The PDK used here is IHP SG13G2 with a modified .lib file: the timing, capacitance and power values were changed, while the .lef, .gds and wire RC files are unchanged. All results below are for the modified .lib, and differ from what the original PDK gives.

<file path="config.mk">
export PLATFORM = ihp-sg13g2
export DESIGN_NAME = seqdet_prog
export DESIGN_NICKNAME = d
export VERILOG_FILES = /design/src/rtl/seqdet_pkg.sv /design/src/rtl/seqdet_sat_cnt.sv /design/src/rtl/seqdet_prog.sv
export SDC_FILE = /design/constraint.sdc
export NUM_CORES = 1
export LEC_CHECK = 0
export BUFFER_PORTS_ARGS = -buffer_cell sg13g2_buf_4
export CAP_MARGIN = 20
export CORE_UTILIZATION = 60
export CTS_CLUSTER_SIZE = 4
export DETAILED_ROUTE_END_ITERATION = 10
export LIB_FILES = /design/modified/sg13g2_stdcell_typ_1p20V_25C.lib
export PLACE_DENSITY_LB_ADDON = 0.1
export SLEW_MARGIN = 15
export SYNTH_ARGS = -nofsm -noshare
export SYNTH_HDL_FRONTEND = slang
export SYNTH_SLANG_ARGS = --single-unit
</file>
<file path="constraint.sdc">
create_clock -name clk -period 2.2 [get_ports clk]
set_input_delay 0.44 -clock clk [delete_from_list [all_inputs] [get_ports clk]]
set_output_delay 0.44 -clock clk [all_outputs]
set_load 0.02 [all_outputs]
</file>
<file path="src/rtl/seqdet_pkg.sv">
// Shared constants and helpers for the programmable sequence detector.
// Default pattern is the classic 10010, LSB-aligned.
package seqdet_pkg;

  localparam logic [7:0] DEF_PAT = 8'b0001_0010;
  localparam int         DEF_LEN = 5;
  localparam bit         DEF_OVL = 1'b1;

  // Ones in bits len-1..0; callers truncate to their pattern width.
  function automatic logic [31:0] len_mask(input logic [31:0] len);
    if (len >= 32'd32) return '1;
    return (32'd1 << len) - 32'd1;
  endfunction

endpackage

</file>
<file path="src/rtl/seqdet_sat_cnt.sv">
// Saturating event counter with synchronous clear; clear beats increment.
// Count is registered, sat is combinational from the count.
module seqdet_sat_cnt #(
  parameter int CNT_W = 8
) (
  input  logic             clk,
  input  logic             tst_n,
  input  logic             clr,
  input  logic             inc,
  output logic [CNT_W-1:0] cnt,
  output logic             sat
);

  logic [CNT_W-1:0] cnt_q;
  logic [CNT_W-1:0] cnt_d;

  assign sat = &cnt_q;
  assign cnt = cnt_q;

  always_comb begin
    cnt_d = cnt_q;
    if (clr) begin
      cnt_d = '0;
    end else if (inc && !sat) begin
      cnt_d = cnt_q + CNT_W'(1);
    end
  end

  always_ff @(posedge clk) begin
    if (!tst_n) begin
      cnt_q <= '0;
    end else begin
      cnt_q <= cnt_d;
    end
  end

endmodule

</file>
<file path="src/rtl/seqdet_prog.sv">
// Programmable serial bit-sequence detector with overlap mode and match counter.
// z pulses one clk after the edge that accepts the completing sample.
module seqdet_prog #(
  parameter int                 MAX_LEN = 8,
  parameter int                 LEN_W   = $clog2(MAX_LEN + 1),
  parameter int                 CNT_W   = 8,
  parameter logic [MAX_LEN-1:0] DEF_PAT = MAX_LEN'(seqdet_pkg::DEF_PAT),
  parameter int                 DEF_LEN = seqdet_pkg::DEF_LEN,
  parameter bit                 DEF_OVL = seqdet_pkg::DEF_OVL
) (
  input  logic               clk,
  input  logic               tst_n,
  input  logic               x,
  input  logic               x_vld,
  input  logic               en,
  input  logic               cfg_we,
  input  logic [MAX_LEN-1:0] cfg_pat,
  input  logic [LEN_W-1:0]   cfg_len,
  input  logic               cfg_ovl,
  input  logic               cnt_clr,
  output logic               z,
  output logic [CNT_W-1:0]   cnt,
  output logic               cnt_sat
);

  import seqdet_pkg::*;

  logic [MAX_LEN-1:0] pat_q, pat_d;
  logic [LEN_W-1:0]   len_q, len_d;
  logic               ovl_q, ovl_d;
  logic [MAX_LEN-1:0] hist_q, hist_d;
  logic [LEN_W-1:0]   fill_q, fill_d;
  logic               z_q;
  logic               match;
  logic [MAX_LEN-1:0] hist_sh;
  logic [LEN_W-1:0]   fill_inc;
  logic [MAX_LEN-1:0] mask;

  always_comb begin
    pat_d    = pat_q;
    len_d    = len_q;
    ovl_d    = ovl_q;
    hist_d   = hist_q;
    fill_d   = fill_q;
    match    = 1'b0;
    hist_sh  = {hist_q[MAX_LEN-2:0], x};
    fill_inc = (fill_q == LEN_W'(MAX_LEN)) ? fill_q : fill_q + LEN_W'(1);
    // Bits above len are stale history and must not take part in the compare.
    mask     = MAX_LEN'(len_mask(32'(len_q)));

    if (cfg_we) begin
      pat_d  = cfg_pat;
      ovl_d  = cfg_ovl;
      hist_d = '0;
      fill_d = '0;
      if (cfg_len == '0) begin
        len_d = LEN_W'(1);
      end else if (cfg_len > LEN_W'(MAX_LEN)) begin
        len_d = LEN_W'(MAX_LEN);
      end else begin
        len_d = cfg_len;
      end
    end else if (x_vld && en) begin
      hist_d = hist_sh;
      fill_d = fill_inc;
      match  = (fill_inc >= len_q) && (((hist_sh ^ pat_q) & mask) == '0);
      // Non-overlapping mode: the next match must be built from fresh samples.
      if (match && !ovl_q) begin
        fill_d = '0;
      end
    end
  end

  always_ff @(posedge clk) begin
    if (!tst_n) begin
      pat_q  <= DEF_PAT;
      len_q  <= LEN_W'(DEF_LEN);
      ovl_q  <= DEF_OVL;
      hist_q <= '0;
      fill_q <= '0;
      z_q    <= 1'b0;
    end else begin
      pat_q  <= pat_d;
      len_q  <= len_d;
      ovl_q  <= ovl_d;
      hist_q <= hist_d;
      fill_q <= fill_d;
      z_q    <= match;
    end
  end

  assign z = z_q;

  seqdet_sat_cnt #(
    .CNT_W(CNT_W)
  ) u_cnt (
    .clk  (clk),
    .tst_n(tst_n),
    .clr  (cnt_clr),
    .inc  (match),
    .cnt  (cnt),
    .sat  (cnt_sat)
  );

endmodule

</file>
<file path="ihp-sg13g2_excerpts/config.mk">
# From ihp-sg13g2/config.mk (excerpt)
# The design's config.mk overrides what is set with ?=.
export DONT_USE_CELLS += \
sg13g2_lgcp_1 \
sg13g2_sighold \
sg13g2_slgcp_1 \
sg13g2_dfrbp_2
export CORE_MARGIN ?= 17.5
export PLACE_DENSITY ?= 0.65
export MIN_ROUTING_LAYER    ?= Metal2
export MAX_ROUTING_LAYER    ?= Metal5
</file>
<file path="ihp-sg13g2_excerpts/tech.lef">
# From ihp-sg13g2/lef/sg13g2_tech.lef (excerpt)
LAYER Metal1
  TYPE ROUTING ;
  DIRECTION HORIZONTAL ;
  PITCH 0.42 ;
  WIDTH 0.16 ;
END Metal1
LAYER Metal2
  TYPE ROUTING ;
  DIRECTION VERTICAL ;
  PITCH 0.48 ;
  WIDTH 0.20 ;
END Metal2
LAYER Metal3
  TYPE ROUTING ;
  DIRECTION HORIZONTAL ;
  PITCH 0.42 ;
  WIDTH 0.20 ;
END Metal3
LAYER Metal4
  TYPE ROUTING ;
  DIRECTION VERTICAL ;
  PITCH 0.48 ;
  WIDTH 0.20 ;
END Metal4
LAYER Metal5
  TYPE ROUTING ;
  DIRECTION HORIZONTAL ;
  PITCH 0.42 ;
  WIDTH 0.20 ;
END Metal5
# From ihp-sg13g2/lef/sg13g2_stdcell.lef (excerpt)
SITE CoreSite
  CLASS CORE ;
  SIZE 0.48 BY 3.78 ;
END CoreSite
</file>
<file path="ihp-sg13g2_excerpts/setRC.tcl">
# From ihp-sg13g2/setRC.tcl (excerpt)
# kohm/um and pF/um, for estimates until the routed wires are extracted.
set_layer_rc -layer Metal2 -resistance 2.53519E-03 -capacitance 1.69121E-04
set_layer_rc -layer Metal3 -resistance 1.54329E-03 -capacitance 1.82832E-04
set_layer_rc -layer Metal4 -resistance 6.31424E-04 -capacitance 1.66454E-04
set_layer_rc -layer Metal5 -resistance 6.84051E-04 -capacitance 8.57431E-05
set_wire_rc -signal -resistance 2.07259E-03 -capacitance 1.73072E-04
set_wire_rc -clock -resistance 2.48603E-03 -capacitance 1.44812E-04
</file>
<file path="ihp-sg13g2_excerpts/modified/cells.lib">
/* modified .lib (not the original values) */
/* An excerpt, not the whole library; the values are the modified ones that the flow read. Cells:
   for some kinds of gate, the type with the most instances after synthesis. Some cells of the worst
   setup path after synthesis are included. Delay tables are given for some arcs of that path, cut
   to the rows and columns near its slews and loads. Of an arc's conditions, only those that set its
   delay on the path are kept. The other tables are samples, cut to their first index points. Other
   cells, attributes and tables are omitted. */
/* /design/modified/sg13g2_stdcell_typ_1p20V_25C.lib (modified) */
library (sg13g2_stdcell_typ_1p20V_25C) {
  delay_model : table_lookup;
  capacitive_load_unit (1,pf);
  leakage_power_unit : "1pW";
  time_unit : "1ns";
  voltage_unit : "1V";
  nom_voltage : 1.2;
  power_lut_template (POWER_7x7ds1) {
    variable_1 : input_transition_time;
    variable_2 : total_output_net_capacitance;
  }
  lu_table_template (TIMING_DELAY_7x7ds1) {
    variable_1 : input_net_transition;
    variable_2 : total_output_net_capacitance;
  }
  power_lut_template (passive_POWER_7x1ds1) {
    variable_1 : input_transition_time;
  }
  cell (sg13g2_a21oi_1) {
    area : 9.072;
    cell_leakage_power : 83.5682;
    pin (Y) {
      direction : "output";
      function : "!((A1*A2)+B1)";
    }
    pin (A1) {
      direction : "input";
      capacitance : 0.00409893;
    }
    pin (A2) {
      direction : "input";
      capacitance : 0.00414731;
    }
    pin (B1) {
      direction : "input";
      capacitance : 0.00391447;
    }
  }
  cell (sg13g2_a221oi_1) {
    area : 14.5152;
    pin (Y) {
      direction : "output";
      function : "!((A1*A2)+(B1*B2)+C1)";
      timing () {
        related_pin : "A2";
        timing_sense : negative_unate;
        timing_type : combinational;
        when : "(A1 * B1 * !B2 * !C1)";
        cell_rise (TIMING_DELAY_7x7ds1) {
          index_1 ("0.0186, 0.0966");
          index_2 ("0.001, 0.0234");
          values ( \
            "0.160138, 0.429677", \
            "0.200999, 0.472234" \
          );
        }
      }
    }
    pin (A1) {
      direction : "input";
      capacitance : 0.00403451;
    }
    pin (A2) {
      direction : "input";
      capacitance : 0.00408336;
    }
    pin (B1) {
      direction : "input";
      capacitance : 0.00397736;
    }
    pin (B2) {
      direction : "input";
      capacitance : 0.004108;
    }
    pin (C1) {
      direction : "input";
      capacitance : 0.00388402;
    }
  }
  cell (sg13g2_and2_1) {
    area : 9.072;
    cell_leakage_power : 114.216;
    pin (X) {
      direction : "output";
      function : "(A*B)";
      timing () {
        related_pin : "A";
        timing_sense : positive_unate;
        timing_type : combinational;
        cell_rise (TIMING_DELAY_7x7ds1) {
          index_1 ("0.0186, 0.0966");
          index_2 ("0.001, 0.0234");
          values ( \
            "0.0828719, 0.168853", \
            "0.123109, 0.210306" \
          );
        }
      }
    }
    pin (A) {
      direction : "input";
      capacitance : 0.0032799;
    }
    pin (B) {
      direction : "input";
      capacitance : 0.00327159;
    }
  }
  cell (sg13g2_buf_2) {
    area : 9.072;
    cell_leakage_power : 121.635;
    pin (X) {
      direction : "output";
      function : "A";
    }
    pin (A) {
      direction : "input";
      capacitance : 0.00254068;
    }
  }
  cell (sg13g2_buf_8) {
    area : 23.5872;
    pin (X) {
      direction : "output";
      function : "A";
      timing () {
        related_pin : "A";
        timing_sense : positive_unate;
        timing_type : combinational;
        cell_fall (TIMING_DELAY_7x7ds1) {
          index_1 ("0.0186, 0.0966");
          index_2 ("0.001, 0.1872");
          values ( \
            "0.0573671, 0.117011", \
            "0.0911802, 0.151925" \
          );
        }
      }
    }
    pin (A) {
      direction : "input";
      capacitance : 0.00830881;
    }
  }
  cell (sg13g2_dfrbpq_1) {
    area : 48.9888;
    cell_leakage_power : 678.986;
    pin (Q) {
      direction : "output";
      function : "IQ";
      timing () {
        related_pin : "CLK";
        timing_sense : non_unate;
        timing_type : rising_edge;
        cell_fall (TIMING_DELAY_7x7ds1) {
          index_1 ("0.0186, 0.0966, 0.174");
          index_2 ("0.001, 0.0234");
          values ( \
            "0.137314, 0.186115", \
            "0.170786, 0.219699", \
            "0.193288, 0.242175" \
          );
        }
      }
    }
    pin (CLK) {
      direction : "input";
      capacitance : 0.00271429;
      internal_power () {
        rise_power (passive_POWER_7x1ds1) {
          index_1 ("0.0186, 0.0966");
          values ( \
            "0.0141399, 0.0136454" \
          );
        }
      }
    }
    pin (D) {
      direction : "input";
      capacitance : 0.00139123;
    }
    pin (RESET_B) {
      direction : "input";
      capacitance : 0.00498493;
    }
    ff (IQ,IQN) {
      clear : "RESET_B'";
      clocked_on : "CLK";
      next_state : "D";
    }
  }
  cell (sg13g2_inv_1) {
    area : 5.4432;
    cell_leakage_power : 39.692;
    pin (Y) {
      direction : "output";
      function : "!(A)";
      timing () {
        related_pin : "A";
        timing_sense : negative_unate;
        timing_type : combinational;
        cell_rise (TIMING_DELAY_7x7ds1) {
          index_1 ("0.0186, 0.0966");
          index_2 ("0.001, 0.0234");
          values ( \
            "0.01748, 0.0721624", \
            "0.0338584, 0.108272" \
          );
        }
      }
    }
    pin (A) {
      direction : "input";
      capacitance : 0.00352696;
    }
  }
  cell (sg13g2_mux2_1) {
    area : 18.144;
    cell_leakage_power : 234.022;
    pin (X) {
      direction : "output";
      function : "(!S*A0)+(S*A1)";
      timing () {
        related_pin : "A0";
        timing_sense : positive_unate;
        timing_type : combinational;
        cell_rise (TIMING_DELAY_7x7ds1) {
          index_1 ("0.0186, 0.0966, 0.174");
          index_2 ("0.001, 0.0234");
          values ( \
            "0.0863164, 0.163473", \
            "0.125117, 0.202637", \
            "0.151521, 0.230016" \
          );
        }
      }
    }
    pin (A0) {
      direction : "input";
      capacitance : 0.00339227;
    }
    pin (A1) {
      direction : "input";
      capacitance : 0.00351922;
    }
    pin (S) {
      direction : "input";
      capacitance : 0.00616138;
    }
  }
  cell (sg13g2_nand2_1) {
    area : 7.2576;
    cell_leakage_power : 112.931;
    pin (Y) {
      direction : "output";
      function : "!(A*B)";
      timing () {
        related_pin : "A";
        timing_sense : negative_unate;
        timing_type : combinational;
        cell_rise (TIMING_DELAY_7x7ds1) {
          index_1 ("0.0186, 0.0966");
          index_2 ("0.001, 0.0234, 0.039");
          values ( \
            "0.0224908, 0.0859917, 0.128795", \
            "0.0432685, 0.128218, 0.172548" \
          );
        }
      }
      internal_power () {
        related_pin : "B";
        rise_power (POWER_7x7ds1) {
          index_1 ("0.0186, 0.0966, 0.174");
          index_2 ("0.001, 0.0234");
          values ( \
            "0.00234014, 0.00251714", \
            "0.00215713, 0.00235383", \
            "0.0022967, 0.00227985" \
          );
        }
      }
    }
    pin (A) {
      direction : "input";
      capacitance : 0.0032611;
    }
    pin (B) {
      direction : "input";
      capacitance : 0.00336528;
    }
  }
  cell (sg13g2_nor2_1) {
    area : 7.2576;
    cell_leakage_power : 104.484;
    pin (Y) {
      direction : "output";
      function : "!(A+B)";
    }
    pin (A) {
      direction : "input";
      capacitance : 0.00422655;
    }
    pin (B) {
      direction : "input";
      capacitance : 0.00405749;
    }
  }
  cell (sg13g2_nor4_2) {
    area : 21.7728;
    pin (Y) {
      direction : "output";
      function : "!(A+B+C+D)";
      timing () {
        related_pin : "B";
        timing_sense : negative_unate;
        timing_type : combinational;
        cell_rise (TIMING_DELAY_7x7ds1) {
          index_1 ("0.0186, 0.0966");
          index_2 ("0.001, 0.0468");
          values ( \
            "0.11385, 0.407894", \
            "0.140996, 0.436462" \
          );
        }
      }
    }
    pin (A) {
      direction : "input";
      capacitance : 0.00800484;
    }
    pin (B) {
      direction : "input";
      capacitance : 0.00794685;
    }
    pin (C) {
      direction : "input";
      capacitance : 0.00788416;
    }
    pin (D) {
      direction : "input";
      capacitance : 0.00769222;
    }
  }
  cell (sg13g2_o21ai_1) {
    area : 9.072;
    cell_leakage_power : 136.771;
    pin (Y) {
      direction : "output";
      function : "!((A1+A2)*B1)";
      timing () {
        related_pin : "A1";
        timing_sense : negative_unate;
        timing_type : combinational;
        cell_rise (TIMING_DELAY_7x7ds1) {
          index_1 ("0.0186, 0.0966");
          index_2 ("0.001, 0.0234, 0.039");
          values ( \
            "0.0808782, 0.270589, 0.400491", \
            "0.115371, 0.309799, 0.440043" \
          );
        }
      }
    }
    pin (A1) {
      direction : "input";
      capacitance : 0.00421444;
    }
    pin (A2) {
      direction : "input";
      capacitance : 0.00417575;
    }
    pin (B1) {
      direction : "input";
      capacitance : 0.00401204;
    }
  }
  cell (sg13g2_or2_1) {
    area : 9.072;
    cell_leakage_power : 157.406;
    pin (X) {
      direction : "output";
      function : "(A+B)";
    }
    pin (A) {
      direction : "input";
      capacitance : 0.00338219;
    }
    pin (B) {
      direction : "input";
      capacitance : 0.00314705;
    }
  }
  cell (sg13g2_or4_1) {
    area : 14.5152;
    pin (X) {
      direction : "output";
      function : "(A+B+C+D)";
      timing () {
        related_pin : "A";
        timing_sense : positive_unate;
        timing_type : combinational;
        cell_fall (TIMING_DELAY_7x7ds1) {
          index_1 ("0.0186, 0.0966, 0.174");
          index_2 ("0.001, 0.0234");
          values ( \
            "0.173282, 0.254162", \
            "0.197634, 0.278494", \
            "0.215201, 0.296643" \
          );
        }
      }
    }
    pin (A) {
      direction : "input";
      capacitance : 0.00354535;
    }
    pin (B) {
      direction : "input";
      capacitance : 0.0034211;
    }
    pin (C) {
      direction : "input";
      capacitance : 0.00337621;
    }
    pin (D) {
      direction : "input";
      capacitance : 0.00326374;
    }
  }
  cell (sg13g2_tiehi) {
    area : 7.2576;
    cell_leakage_power : 41.8076;
    pin (L_HI) {
      direction : "output";
      function : "1";
    }
  }
  cell (sg13g2_xnor2_1) {
    area : 14.5152;
    cell_leakage_power : 130.494;
    pin (Y) {
      direction : "output";
      function : "!(A^B)";
      timing () {
        related_pin : "B";
        timing_sense : positive_unate;
        timing_type : combinational;
        when : "A";
        cell_rise (TIMING_DELAY_7x7ds1) {
          index_1 ("0.0966, 0.174");
          index_2 ("0.001, 0.0234");
          values ( \
            "0.13043, 0.219261", \
            "0.158183, 0.248175" \
          );
        }
      }
      internal_power () {
        related_pin : "B";
        rise_power (POWER_7x7ds1) {
          index_1 ("0.0186, 0.0966, 0.174");
          index_2 ("0.001, 0.0234, 0.039");
          values ( \
            "0.00914786, 0.00910984, 0.0089023", \
            "0.00876009, 0.00894139, 0.00889733", \
            "0.00876651, 0.00895742, 0.00889418" \
          );
        }
      }
    }
    pin (A) {
      direction : "input";
      capacitance : 0.00798294;
    }
    pin (B) {
      direction : "input";
      capacitance : 0.0072254;
    }
  }
}
</file>
# results with the modified .lib
Cells and area after synthesis, for the excerpt's cell types:

Instances and area
* dfrbpq_1: number 33, area 1616.6 µm²
* nand2_1: number 31, area 225.0 µm²
* a21oi_1: number 13, area 117.9 µm²
* nor2_1: number 13, area 94.3 µm²
* and2_1: number 10, area 90.7 µm²
* xnor2_1: number 9, area 130.6 µm²
* mux2_1: number 7, area 127.0 µm²
* o21ai_1: number 7, area 63.5 µm²
* inv_1: number 7, area 38.1 µm²
* buf_2: number 6, area 54.4 µm²
* nor4_2: number 5, area 108.9 µm²
* or2_1: number 4, area 36.3 µm²
* a221oi_1: number 2, area 29.0 µm²
* buf_8: number 1, area 23.6 µm²
* or4_1: number 1, area 14.5 µm²
* tiehi: number 1, area 7.3 µm²
* types not in the excerpt (15): number 50, area 535.0 µm²
* all cells: number 200, area 3312.8 µm²

Worst setup path after synthesis, arc by arc:

OpenSTA, ideal clock, no wires.

* path type: reg2reg
* clock arrival at the launching flip-flop: 0.0000 ns

Arcs
* dfrbpq_1: pins CLK->Q, edges rise->fall, input slew 0.0000 ns, load 0.0145 pF, arc delay 0.1587 ns, output arrival 0.1587 ns
* xor2_1: pins A->X, edges fall->fall, input slew 0.0473 ns, load 0.0040 pF, arc delay 0.1386 ns, output arrival 0.2973 ns
* a221oi_1: pins A2->Y, edges fall->rise, input slew 0.0644 ns, load 0.0082 pF, arc delay 0.2717 ns, output arrival 0.5690 ns
* a21oi_1: pins A1->Y, edges rise->fall, input slew 0.2321 ns, load 0.0035 pF, arc delay 0.1512 ns, output arrival 0.7202 ns
* or4_1: pins A->X, edges fall->fall, input slew 0.1038 ns, load 0.0082 pF, arc delay 0.2252 ns, output arrival 0.9454 ns
* buf_8: pins A->X, edges fall->fall, input slew 0.0545 ns, load 0.0589 pF, arc delay 0.0916 ns, output arrival 1.0370 ns
* nor4_2: pins B->Y, edges fall->rise, input slew 0.0349 ns, load 0.0073 pF, arc delay 0.1597 ns, output arrival 1.1968 ns
* xnor2_1: pins B->Y, edges rise->rise, input slew 0.1383 ns, load 0.0042 pF, arc delay 0.1580 ns, output arrival 1.3548 ns
* nor2_1: pins B->Y, edges rise->fall, input slew 0.1087 ns, load 0.0014 pF, arc delay 0.0496 ns, output arrival 1.4044 ns

* data arrival time: 1.4044 ns
* required time: 2.0915 ns
* path slack: 0.6871 ns

# results with the modified .lib
==> run summary <==
Max FO, Critical Path: 8
Status: completed
Synth top area share: 48.80%
HP Class: reg -> reg
Seq/Total Area, Yosys: 48.80%
GRT Total Usage: 6.953%
Max stage delay on crit path: 250 ps
Share of cells above drive strength 1: 19.34%
Area grow syn2layout: 24.15%
Initial DRT Pass Iterations: 4
Multi-input gate area: 0.001537 mm^2
Req. time, crit path: 2280 ps
CTS Root Cell: buf_4
Storage cell area: 0.001617 mm^2
Setup crit start kind: flop
Dpl cells: 258
# diodes: 0
Final period util: 83.93%
Max-fanout violation count: 0
Vias in the first global route: 1545
Resize count post-CTS: 0
Final TNS setup: 0 ps
Vias per cell: 5.376
Main synth FF type: dfrbpq_1
# hold bufs at CTS: 0
Hold Vio Cnt, Final: 0
Die W: 109.3 um
Vias: 1473
Post-route insts no fill: 274
CP arrival: 1930 ps
Max-slew violations: 0
FF+latch count, synth: 33
Clk sink count: 33
Distinct cell type count after synthesis: 31
Fin nets: 289
Max VDD drop: 2.239 mV
Worst-Skew Late Latency: 190 ps
Commonest cells in the netlist: dfrbpq_1, nand2_1, a21oi_1, nor2_1, and2_1
Final min period: 1847 ps
Die area: 0.01195 mm^2
Antenna violations before repair: 0
Area leader, netlist: dfrbpq_1
Syn_area_per_cell: 16.57 um^2
Per-cell routed wire length: 20.10 um
Die Span Y: 109.3 um
Pwr Total: 0.001613 W
Worst slew pin tran: 308.1 ps
Final setup viols: 0
Initial DRC count: 52
Most frequent CP cell: xnor2_1
Final wirelength: 5.508 mm
CTS max path bufs: 2
RSZ-0062 raised after global routing: false
Initial core utilization: 62.41%
Yosys warns: 1
GPL Wtd Cong: 0.5357
Area contributors post-synth: dfrbpq_1, nand2_1, xnor2_1, mux2_1, a21oi_1
Drc violations: 0
MaxCap Viol Count: 0
Worst path cell trace: nand3_1 > xnor2_1 > a21oi_1 > or4_1 > buf_1 > nor4_2 > xnor2_1 > nor2_1
Cts bufs inserted: 9
ANT nets after route: 0
Final instance area: 0.004113 mm^2
CTS clk-pin slew, worst paths: 40 ps
First-pass GRT wire length: 9.223 mm
CTS HTree Levels: 3
Layout fillers: 226
# IOs: 30
Core footprint: 0.005309 mm^2
Endpoint type of the worst setup path: flop
Most frequent cell after synthesis: dfrbpq_1
Row cnt: 19
Critical path's slowest cell: xnor2_1
CP Class: reg -> reg
Placed cell areas: 0.003919 mm^2
Lkg Pwr: 86.36 nW
Post-CTS setup repair buffer count: 0
Post-Syn Instances: 200
Synthesized cell area: 0.003313 mm^2
Normalized max-slew margin: 87.71%
Fmax: 541.6 MHz
Tap Cells: 0
Global route overflow: 0
DP Wirelength: 4.334 mm
Port Buffers: 29
PwrDens: 392.1 mW/mm^2
Clock Skews: 3.451 ps
CTS tree: built
Pin count of the biggest net entering global routing: 9
-- area by class of cell --
type                            count  area share, %
Sequential cell                    33          39.30
Multi-Input combinational cell    147          37.36
Timing Repair Buffer               38          11.87
Tie cell                           33          5.823
Clock buffer                       16          4.720
Inverter                            7         0.9263
-- kinds of logic (layout without fill, tap and decap cells) --
group	after synthesis	in the layout	share of synthesized area (%)
AOI/OAI and AO/OA	32	32	9.796
and+or+nand+nor	93	93	26.18
xor gates and xnor gates	15	15	6.572
DFF	33	33	48.80
other	1	33	0.2191
buffers and inverters	19	61	4.601
muxes	7	7	3.834
-- critical path: cells and delay by family (launching register included) --
| family | cells | cell delay, ps |
|---|---|---|
| flip-flops | 1 | 240 |
| buffers and inverters | 1 | 190 |
| XOR/XNOR | 2 | 420 |
| AND/OR/NAND/NOR | 4 | 710 |
| AO/OA/AOI/OAI | 1 | 160 |
-- path summary, 6_finish.rpt --
kind	start	end	slack, ps	cells after the start
max reg2reg	fill_q[1]$_SDFFE_PP0P_	u_cnt.cnt[2]$_SDFFE_PP0P_	350	8
min	ovl_q$_SDFFE_PN1P_	ovl_q$_SDFFE_PN1P_	310	2
max	fill_q[1]$_SDFFE_PP0P_	u_cnt.cnt[2]$_SDFFE_PP0P_	350	8
min reg2reg	ovl_q$_SDFFE_PN1P_	ovl_q$_SDFFE_PN1P_	310	2
-- state kept, by name, indices dropped and copies added, names as in the netlist --
name and count:
fill_q 4, ovl_q 1, pat_q 8, hist_q 7, len_q 4, u_cnt.cnt 8
z 1
-- cell usage in the layout, fill, tap and decap left out, drive strengths merged --
cell type,instances
a21o,3
mux2,7
a21oi,13
or2,4
xor2,6
buf,54
inv,7
nand3b,1
dfrbpq,33
nor2,13
or3,3
and4,1
a22oi,7
xnor2,9
and2,10
nand2b,3
nand4,2
or4,1
nand2,31
nor4,6
nand3,7
a221oi,2
nor3,8
o21ai,7
nor2b,3
tiehi,33
-- through the flow --
stage                     util, %  setup slack, ps  hold slack [ps]
after floorplan                 -            687.1            276.2
after global placement      73.82            409.3            299.1
after detailed placement    73.82            395.8            306.8
after CTS                   77.48            372.5            316.6
after global routing        77.48            217.8            340.4
final                       77.48            353.5            311.0
-- power breakdown --
part | switching, W | internal [W]
Clock | 0.000143 | 0.000294
Sequential | 0.0000113 | 0.00105
Combinational | 0.0000526 | 0.0000595
Total | 0.000207 | 0.00141
-- metal layers --
metal | GRT usage (%) | share of wire (%) | wire length (um) | vias up
Metal4 | 0 | 1.2 | 64 | 0
Metal2 | 16.71 | 52 | 2845 | 643
Metal5 | 0 | 0 | 0 | -
Metal3 | 11.73 | 47 | 2597 | 14
Metal1 | - | - | - | 816
Note: power is estimated with default switching activity, not from simulation.
